<file path="src/rtl/updown_counter_pkg.sv">
// Shared definitions for the parametrised up/down counter:
// mode encodings and the range clamp used by both load and saturate paths.
package updown_counter_pkg;

  localparam int MODE_WRAP = 0;
  localparam int MODE_SAT  = 1;

  // Clamp a value into [min_v, max_v]; wide signed arithmetic so callers can
  // pass out-of-range intermediate sums or differences unchanged.
  function automatic longint clamp_range(input longint value,
                                         input longint min_v,
                                         input longint max_v);
    if (value < min_v) return min_v;
    if (value > max_v) return max_v;
    return value;
  endfunction

endpackage

</file>
<file path="src/rtl/updown_counter_next.sv">
// Combinational next-count calculation for one step of the counter.
// Computes count +/- STEP in WIDTH+2 signed bits so neither the sum nor the
// difference can overflow, then either wraps by the range or clamps.
module updown_counter_next
  import updown_counter_pkg::*;
#(
  parameter int     WIDTH    = 8,
  parameter longint MIN_VAL  = 0,
  parameter longint MAX_VAL  = (longint'(1) << WIDTH) - 1,
  parameter longint STEP     = 1,
  parameter int     SATURATE = MODE_WRAP
) (
  input  logic [WIDTH-1:0] count,
  input  logic             up_down,
  output logic [WIDTH-1:0] next_count,
  output logic             wrap_evt,
  output logic             sat_evt
);

  localparam int XW = WIDTH + 2;
  typedef logic signed [XW-1:0] ext_t;

  localparam ext_t MIN_X   = ext_t'(MIN_VAL);
  localparam ext_t MAX_X   = ext_t'(MAX_VAL);
  localparam ext_t STEP_X  = ext_t'(STEP);
  localparam ext_t RANGE_X = ext_t'(MAX_VAL - MIN_VAL + 1);

  ext_t count_x;
  ext_t stepped;
  ext_t wrapped;

  // Step once, then fold an out-of-range result back by wrapping or clamping.
  always_comb begin
    next_count = count;
    wrap_evt   = 1'b0;
    sat_evt    = 1'b0;
    count_x    = ext_t'({2'b00, count});
    stepped    = up_down ? (count_x + STEP_X) : (count_x - STEP_X);
    wrapped    = up_down ? (stepped - RANGE_X) : (stepped + RANGE_X);
    if ((stepped > MAX_X) || (stepped < MIN_X)) begin
      if (SATURATE == MODE_SAT) begin
        next_count = WIDTH'(clamp_range(longint'(stepped), MIN_VAL, MAX_VAL));
        sat_evt    = 1'b1;
      end else begin
        next_count = WIDTH'(wrapped);
        wrap_evt   = 1'b1;
      end
    end else begin
      next_count = WIDTH'(stepped);
    end
  end

endmodule

</file>
<file path="src/rtl/updown_counter_param.sv">
// Parametrised up/down counter with configurable width, range, step and
// wrap/saturate mode; enable, clear and parallel load with priority
// reset > clear > load > en. Terminal flags are combinational; wrap/sat are
// registered one-cycle pulses.
// Optional feature macro: UPDOWN_COUNTER_STICKY_OVF_EN builds a sticky flag
// that records any wrap or saturate event until reset or clear. Without it
// sticky_ovf is tied low and no register exists.
module updown_counter_param
  import updown_counter_pkg::*;
#(
  parameter int     WIDTH     = 8,
  parameter longint MIN_VAL   = 0,
  parameter longint MAX_VAL   = (longint'(1) << WIDTH) - 1,
  parameter longint STEP      = 1,
  parameter int     SATURATE  = MODE_WRAP,
  parameter longint RESET_VAL = MIN_VAL
) (
  input  logic             clk,
  input  logic             reset,
  input  logic             en,
  input  logic             up_down,
  input  logic             clear,
  input  logic             load,
  input  logic [WIDTH-1:0] load_val,
  output logic [WIDTH-1:0] count,
  output logic             at_max,
  output logic             at_min,
  output logic             wrap,
  output logic             sat,
  output logic             sticky_ovf
);

  // Parameter legality, checked at elaboration.
  if ((WIDTH < 2) || (WIDTH > 32)) begin : g_bad_width
    $error("updown_counter_param: WIDTH must be in 2..32");
  end
  if (MIN_VAL >= MAX_VAL) begin : g_bad_range
    $error("updown_counter_param: MIN_VAL must be below MAX_VAL");
  end
  if ((MIN_VAL < 0) || (MAX_VAL > ((longint'(1) << WIDTH) - 1))) begin : g_bad_max
    $error("updown_counter_param: range does not fit in WIDTH bits");
  end
  if ((STEP < 1) || (STEP > (MAX_VAL - MIN_VAL + 1))) begin : g_bad_step
    $error("updown_counter_param: STEP must be in 1..range");
  end
  if ((SATURATE != MODE_WRAP) && (SATURATE != MODE_SAT)) begin : g_bad_mode
    $error("updown_counter_param: SATURATE must be 0 or 1");
  end
  if ((RESET_VAL < MIN_VAL) || (RESET_VAL > MAX_VAL)) begin : g_bad_reset
    $error("updown_counter_param: RESET_VAL outside [MIN_VAL, MAX_VAL]");
  end

  localparam logic [WIDTH-1:0] RESET_W = WIDTH'(RESET_VAL);
  localparam logic [WIDTH-1:0] MIN_W   = WIDTH'(MIN_VAL);
  localparam logic [WIDTH-1:0] MAX_W   = WIDTH'(MAX_VAL);

  logic [WIDTH-1:0] count_q;
  logic             wrap_q;
  logic             sat_q;
  logic [WIDTH-1:0] count_d;
  logic             wrap_d;
  logic             sat_d;
  logic [WIDTH-1:0] next_count;
  logic             wrap_evt;
  logic             sat_evt;

  updown_counter_next #(
    .WIDTH    (WIDTH),
    .MIN_VAL  (MIN_VAL),
    .MAX_VAL  (MAX_VAL),
    .STEP     (STEP),
    .SATURATE (SATURATE)
  ) u_next (
    .count      (count_q),
    .up_down    (up_down),
    .next_count (next_count),
    .wrap_evt   (wrap_evt),
    .sat_evt    (sat_evt)
  );

  // Priority mux below reset: clear, then load, then counting.
  always_comb begin
    count_d = count_q;
    wrap_d  = 1'b0;
    sat_d   = 1'b0;
    if (clear) begin
      count_d = RESET_W;
    end else if (load) begin
      count_d = WIDTH'(clamp_range(longint'(load_val), MIN_VAL, MAX_VAL));
    end else if (en) begin
      count_d = next_count;
      wrap_d  = wrap_evt;
      sat_d   = sat_evt;
    end
  end

  // Count and event-pulse registers with synchronous reset.
  always_ff @(posedge clk) begin
    if (reset) begin
      count_q <= RESET_W;
      wrap_q  <= 1'b0;
      sat_q   <= 1'b0;
    end else begin
      count_q <= count_d;
      wrap_q  <= wrap_d;
      sat_q   <= sat_d;
    end
  end

`ifdef UPDOWN_COUNTER_STICKY_OVF_EN
  logic sticky_q;

  // Remember any wrap or saturate event; only reset or clear forget it.
  always_ff @(posedge clk) begin
    if (reset || clear) begin
      sticky_q <= 1'b0;
    end else if (wrap_d || sat_d) begin
      sticky_q <= 1'b1;
    end
  end

  assign sticky_ovf = sticky_q;
`else
  assign sticky_ovf = 1'b0;
`endif

  assign count  = count_q;
  assign wrap   = wrap_q;
  assign sat    = sat_q;
  assign at_max = (count_q == MAX_W);
  assign at_min = (count_q == MIN_W);

endmodule
</file>
<file path="config.mk">
export PLATFORM = asap7
export DESIGN_NAME = updown_counter_param
export DESIGN_NICKNAME = d
export VERILOG_FILES = /design/src/rtl/updown_counter_pkg.sv /design/src/rtl/updown_counter_next.sv /design/src/rtl/updown_counter_param.sv
export SDC_FILE = /design/constraint.sdc
export NUM_CORES = 1
export LEC_CHECK = 0
export BUFFER_PORTS_ARGS = -buffer_cell BUFx2_ASAP7_75t_R
export CAP_MARGIN = 10
export CORE_MARGIN = 0.5
export CORE_UTILIZATION = 40
export CORNER = WC
export CTS_BUF_LIST = BUFx4_ASAP7_75t_R
export CTS_CLUSTER_DIAMETER = 20
export DETAILED_ROUTE_END_ITERATION = 10
export PLACE_DENSITY = 0.66
export SETUP_SLACK_MARGIN = 30.0
export SLEW_MARGIN = 25
export SYNTH_ARGS = -nofsm -noshare
export SYNTH_HDL_FRONTEND = slang
export SYNTH_SLANG_ARGS = --single-unit
</file>
<file path="constraint.sdc">
# times in ps, capacitances in fF
create_clock -name clk -period 610 [get_ports clk]
set_input_delay 122 -clock clk [delete_from_list [all_inputs] [get_ports clk]]
set_output_delay 122 -clock clk [all_outputs]
set_load 3 [all_outputs]
</file>
[After elaboration in Yosys (flattened, before gate mapping)]
Index checks and enable logic that the tools add are counted.
Cells by class
  add/subtract/negate cells: 4
  bitwise operators: 1
  muxes and demuxes: 6
  eq/ne operators: 1
  reduce and logical (&&, ||, !) cells: 5
  $lt $le $gt $ge: 2
Operator list (number)
  $mux 8: 4
  $gt 10x9->1 const B: 1
  $lt 10x1->1 const B: 1
  $mux 10: 1
  $add 8x1->9 const B: 1
  $sub 8x1->9 const B: 1
  $add 8x1->8 const B: 1
  $eq 8x8->1 const B: 1
  $logic_not 8->1: 1
  $sub 8x1->8 const B: 1
  $reduce_or 4->1: 1
  $reduce_bool 2->1: 1
  $reduce_or 2->1: 1
  $logic_or 1x1->1: 1
  $mux 1: 1
  $not 1->1: 1
Storage, ports and cells
  output and inout bits: 13
  word-level logic and storage cells: 21
  register bits after elaboration: 9

[Depth between registers and ports, before layout]
Gate-level depths: netlist (run 1).
  word-level depth: 7
  mapped depth: 7
  mapped depth without buffers: 5

[Cells and area by module]
From an unflattened synthesis (run 1), not the netlist that was laid out.
Unflattened totals
  cell total of the unflattened synthesis: 100
  area, all modules: 11.139 µm²
By module, submodules not included
  updown_counter_param: seq. area each 2.916 µm², cells an instance 66, instances 1, area an instance 7.611 µm²
  updown_counter_next: seq. area each 0.000 µm², cells an instance 34, instances 1, area an instance 3.528 µm²

[Worst setup path before layout (run 1)]
No wires, ideal clock.
  kind: flip-flop to output port
  start point: reg count_q[2] (netlist: count[2])
  end point: out at_max
  slack: 206.0 ps
  stages on the path, launching flop included: 4
  arrival time: 282.0 ps
  buffers on the path: 0
  cell sequence: DFFHQNx1 -> OR4x1 -> OR5x1 -> INVx1
On the way
  longest elaborated chain between the ends: 1
Ends and longest elaborated chain
  from (decl): line updown_counter_param.sv:57  | logic [WIDTH-1:0] count_q;
  from (signal assigned): line updown_counter_param.sv:104  | count_q <= count_d;
  $eq 8x8->1: line updown_counter_param.sv:130  | assign at_max = (count_q == MAX_W);
  to (decl): line updown_counter_param.sv:26  | output logic at_max,
Every way passes these cells.

[Final worst setup path (run 1)]
  start point: reg count_q[0] (netlist: count[0])
  end point: out at_max
Same word-level chain as after synthesis.

==> results of run 1 <==
==> worst paths after layout <==
| check | slack (ps) | from | cells after the start | end |
|---|---|---|---|---|
| worst max-delay path | 91 | count[0]$_SDFFE_PP0P_ | 4 | at_max |
| worst min-delay path | 103 | load_val[1] | 2 | count[1]$_SDFFE_PP0P_ |
| worst max register to register | 231 | count[0]$_SDFFE_PP0P_ | 5 | count[7]$_SDFFE_PP0P_ |
| worst min register to register | 137 | count[7]$_SDFFE_PP0P_ | 2 | wrap$_SDFF_PP0_ |
==> synthesized netlist by cell type <==
library cell,count
AND2x2,6
AND3x1,11
AND4x1,6
AND5x1,4
AO21x1,1
AO22x1,1
BUFx2,5
BUFx3,1
BUFx5,1
BUFx6f,2
DFFHQNx1,9
INVx1,12
INVx2,1
NAND2x1,1
NOR2x1,6
NOR3x1,3
OA211x2,3
OA21x2,6
OR2x2,2
OR3x1,2
OR4x1,6
OR4x2,1
OR5x1,1
TIELOx1,1
XNOR2x1,1
XNOR2x2,3
XOR2x2,1
==> kinds of logic after synthesis <==
kind of cell              share of synthesized area (%)
AOI/OAI and AO/OA                                  10.8
xor gates and xnor gates                           7.45
buffers and inverters                              13.2
DFF                                                23.9
other                                             0.399
and+or+nand+nor                                    44.3
==> report_power, final <==
group	internal [W]	switching [W]	total, W	leakage (nW)
registers	0.0000146	0.00000116	0.0000158	23.9
clock network	0.00000721	0.00000544	0.0000127	5.66
logic	0.00000574	0.00000533	0.0000112	135
==> final cells by class <==
type | count | area (sq um) | area share, %
repair buffers | 24 | 1.75 | 13.1
well taps | 38 | 1.11 | 8.29
tie cells | 2 | 0.0875 | 0.654
clock buffers | 3 | 0.306 | 2.29
inverters | 13 | 0.583 | 4.36
flip-flops and latches | 9 | 2.62 | 19.6
clock inverters | 1 | 0.0583 | 0.436
multi-input cells | 65 | 6.85 | 51.3
==> state kept, by name, summed over array words and instances (netlist names) <==
register  count
wrap          1
count         8
==> per-layer routing <==
layer	up-vias	track usage [%]	routed length [um]
M7	-	0	0
M6	0	0	0
M5	0	2.15	5
M4	17	2.67	24
M3	80	14.7	100
M2	472	18.1	85
M1	375	-	-
==> through the flow <==
stage | setup WS, ps | hold WS, ps | std cells | power [W] | instance area [sq um]
final | 90.8 | 103 | 155 | 0.0000397 | 13.4
after detailed placement | 168 | 138 | 151 | 0.0000274 | 13.0
after global placement | 171 | 141 | 151 | 0.0000274 | 13.0
after CTS | 90.7 | 103 | 155 | 0.0000398 | 13.4
after floorplan | 206 | 130 | 98 | 0.0000252 | 11.0
after global routing | 78.6 | 100 | 155 | 0.0000410 | 13.4
==> out/results.txt, run 1 <==
Layout cell share with drive strength beyond 1 - 43.6%
Congestion Overflow GR - 0
Pwr dens - 2970 nW/um^2
Final period util - 85.1%
Sequential area share after synthesis - 23.9%
Slew HR - 60.7%
CTS sink cnt - 9
Mapped Avg Cell Area - 0.113 sq um
Number of H-tree levels - 1
Initial Util - 41.2%
Mapped Area - 11.0 sq um
Worst slew pin tran - 126 ps
Max-cap violations - 0
Hold Buf Count CTS - 0
Kind of end point of the critical path - primary output
Final weighted congestion in routability-driven placement - 0.476
Crit path launch type - register
Fmax - 1.93 GHz
Largest net degree at the start of global routing - 14
Post-CTS Repair Setup Buffers - 0
Wire per inst - 1.39 um
Fin. max-slew vios - 0
Residual DRC - 0
Vias - 944
Post-Route Setup TNS - 0 ps
DRT Pass-1 Iters - 2
Crit Path Class - register to primary output
CP Max Fanout - 8
Peak VDD IR - 2480 uV
Row Count - 19
Slowest cell on crit path - DFFHQNx1
Total Routing Usage GR - 7.67%
RSZ-0062 raised after global routing - false
Die Y - 6.24 um
Synth area leader - DFFHQNx1
Clock Tree Buf Depth - 2
WP buf/inv - 2
Vias in the first global route - 840
Final Skew - 3.39 ps
ANT cells - 0
IO Count - 27
# setup viols final - 0
Reg clk slew, reported paths - 25 ps
DIE WIDTH - 6.24 um
First-pass GRT wire length - 354 um
CP max stage delay - 119 ps
Commonest non-fill, non-tap cell in the layout - BUFx2
Cells after Synth - 97
Synthesis warning total - 1
CTS Buf Count - 3
Post-route ant nets - 0
Synth cell types - 27
Clk root buf - BUFx4
Area Overhead vs Synth - 21.9%
Detailed placement HPWL - 161 um
Status - complete, no violations
Hold Vio Cnt, Final - 0
End-of-flow core utilization - 50.3%
#FFs+latches synth - 9
CTS tree - done
CP required - 488 ps
Final net count - 132
DRT Wirelength - 215 um
Worst-Skew Late Latency - 68 ps
Core area - 26.6 sq um
Highest-count cells in the layout ignoring fill and taps - BUFx2, INVx1, AND3x1
Top cell type's share of synthesized area - 23.9%
Critical path arrival - 397 ps
Die footprint - 38.9 sq um
Starting DRC count in detailed routing - 20
Fillers - 169
Hold Crit Class - input pin to register
Vias/cell - 6.09
# resized after CTS - 0
Leak - 165 nW
Dominant cells by area after synthesis - DFFHQNx1, AND3x1, AND4x1, OA21x2, OR4x1
Final Critical Period - 519 ps
Port Buffers - 24
Crit-path leading delay family - simple AND/OR/NAND/NOR gates
Worst-path cell chain - OR4x1 > OR5x1 > INVx1 > BUFx2
Power figures use the tool's default switching activity.
==> run 2: changes to the inputs <==
==> constraint.sdc (replaced) <==
# times in ps, capacitances in fF
create_clock -name clk -period 660 [get_ports clk]
set_input_delay 132 -clock clk [delete_from_list [all_inputs] [get_ports clk]]
set_output_delay 132 -clock clk [all_outputs]
set_load 3 [all_outputs]
==> run 2 against run 1 <==
Cell count did not move. Cell area increased by 0.33%. Critical endpoint unchanged. Clock power up 5%.
==> out/results.txt, run 2 (synthesis results as in run 1) <==
Status - complete, no violations (unchanged)
# resized after CTS - 0 (unchanged)
Leak - 166 nW (was 165 nW)
Worst slew pin tran - 127 ps (was 126 ps)
Vias/cell - 6.17 (was 6.09)
Number of H-tree levels - 1 (unchanged)
Clock power share - 34.8% (was 31.9%)
Final Skew - 1.79 ps (was 3.39 ps)
Port Buffers - 24 (unchanged)
Final period util - 79.8%
CP max stage delay - 117 ps (was 119 ps)
Number of flip-flops in the largest register - 8 (unchanged)
Switch share - 28.2% (was 30.1%)
CTS Buf Count - 3 (unchanged)
Peak VDD IR - 1420 uV (was 2480 uV)
Fin. max-slew vios - 0 (unchanged)
Hold Buf Count CTS - 0 (unchanged)
Crit Path Class - register to primary output (unchanged)
Clk root buf - BUFx4 (unchanged)
Core area - 26.6 sq um (unchanged)
Hold WS - 113 ps (was 103 ps)
Congestion Overflow GR - 0 (unchanged)
CTS sink cnt - 9 (unchanged)
Kind of end point of the critical path - primary output (unchanged)
DRT Wirelength - 220 um (was 215 um)
Detailed placement HPWL - 158 um (was 161 um)
# setup viols final - 0 (unchanged)
Final weighted congestion in routability-driven placement - 0.476 (unchanged)
Initial Util - 41.2% (unchanged)
Commonest non-fill, non-tap cell in the layout - BUFx2 (unchanged)
Vias in the first global route - 848 (was 840)
Residual DRC - 0 (unchanged)
Int Power - 0.0000273 W (was 0.0000276 W)
Largest net degree at the start of global routing - 14 (unchanged)
Post-Layout Cell Count - 155 (unchanged)
M2 wire length - 87 um (was 85 um)
Total Routing Usage GR - 8.04% (was 7.67%)
Die Y - 6.24 um (unchanged)
Hold Crit Class - input pin to register (unchanged)
Fmax - 1.90 GHz
CP Max Fanout - 8 (unchanged)
RSZ-0062 raised after global routing - false (unchanged)
Starting DRC count in detailed routing - 22 (was 20)
ANT cells - 0 (unchanged)
Pwr dens - 2850 nW/um^2 (was 2970 nW/um^2)
CP required - 528 ps (was 488 ps)
Dpl ws - 209 ps (was 168 ps)
Post-route ant nets - 0 (unchanged)
Worst-path cell chain - OR4x1 > OR5x1 > INVx1 > BUFx2 (unchanged)
# placed instances - 151 (unchanged)
First-pass GRT wire length - 354 um (unchanged)
Sw Pwr - 0.0000108 W (was 0.0000119 W)
Vias - 957 (was 944)
Critical path arrival - 395 ps (was 397 ps)
Wire per inst - 1.42 um (was 1.39 um)
Highest-count cells in the layout ignoring fill and taps - BUFx2, INVx1, AND3x1 (unchanged)
CTS tree - done (unchanged)
IO Count - 27 (unchanged)
Slew HR - 60.3% (was 60.7%)
DIE WIDTH - 6.24 um (unchanged)
Area Overhead vs Synth - 22.3% (was 21.9%)
Worst-Skew Late Latency - 68 ps (about the same)
DR WL M3 - 103 um (was 100 um)
Die footprint - 38.9 sq um (unchanged)
Post-Route Setup TNS - 0 ps (unchanged)
Hold Vio Cnt, Final - 0 (unchanged)
Max-cap violations - 0 (unchanged)
Post-CTS Repair Setup Buffers - 0 (unchanged)
Register share of total power - 38.2% (was 39.8%)
Clock Tree Buf Depth - 2 (unchanged)
Total power draw - 0.0000382 W (was 0.0000397 W)
Gate power share - 27.0% (was 28.3%)
Final Critical Period - 527 ps
Slowest cell on crit path - DFFHQNx1 (unchanged)
Fillers - 161 (was 169)
Crit path launch type - register (unchanged)
Detail Route M4 WL - 18 um (was 24 um)
DRT Pass-1 Iters - 2 (unchanged)
Layout cell share with drive strength beyond 1 - 43.6% (unchanged)
Final net count - 132 (unchanged)
Row Count - 19 (unchanged)
Post-route setup slack - 133 ps (was 90.8 ps)
Reg clk slew, reported paths - 22 ps (was 25 ps)
==> run 2: cell types whose count changed in the layout (fill, tap and decap cells not counted), sizes merged <==
cell and change:
INV -1, BUF +1
==> run 2: through the flow <==
stage / utilization [%] / cell area, sq um
2_1_floorplan: - / 11.0
3_3_place_gp: 48.9 / 13.0
3_5_place_dp: 48.9 / 13.0
4_1_cts: 50.4 / 13.4
5_1_grt: 50.4 / 13.4
6_report: 50.4 / 13.4
==> run 2: path summary, 6_finish.rpt <==
path / endpoint / cells after the start / slack (ps) / from
hold / removal: count[1]$_SDFFE_PP0P_ / 2 / 113 / load_val[1]
hold reg to reg: wrap$_SDFF_PP0_ / 2 / 139 / count[7]$_SDFFE_PP0P_
setup / recovery: at_max / 4 / 133 / count[0]$_SDFFE_PP0P_
setup reg to reg: count[7]$_SDFFE_PP0P_ / 5 / 282 / count[0]$_SDFFE_PP0P_
==> run 2: layout make-up <==
cell class / instances / area, sq um / area share [%]
Sequential cell: 9 / 2.62 / 19.6
Multi-Input combinational cell: 65 / 6.85 / 51.1
Timing Repair Buffer: 24 / 1.75 / 13.0
Tie cell: 2 / 0.0875 / 0.652
Tap cell: 38 / 1.11 / 8.26
Clock buffer: 4 / 0.408 / 3.04
Inverter: 13 / 0.583 / 4.35
==> run 2: critical path: cells and delay by family (launching register included) <==
kind / cells / cell delay (ps)
and+or+nand+nor: 2 / 159
DFF: 1 / 117
buffers and inverters: 2 / 50
==> run 2: per-layer routing <==
layer	up-vias	global-route usage (%)	part of all wire (%)
M7	-	0	0
M6	0	0	0
M5	0	4.89	5.0
M4	20	2.21	8.2
M3	60	14.9	47
M2	502	17.7	40
M1	375	-	-
==> run 2: power groups by stage <==
stage / clock, W / sequential, W / combinational, W
detailed placement: 0 / 0.0000150 / 0.0000103
global placement: 0 / 0.0000150 / 0.0000103
CTS: 0.0000134 / 0.0000146 / 0.0000104
finish: 0.0000133 / 0.0000146 / 0.0000103
floorplan: 0 / 0.0000147 / 0.00000856
global route: 0.0000142 / 0.0000147 / 0.0000108
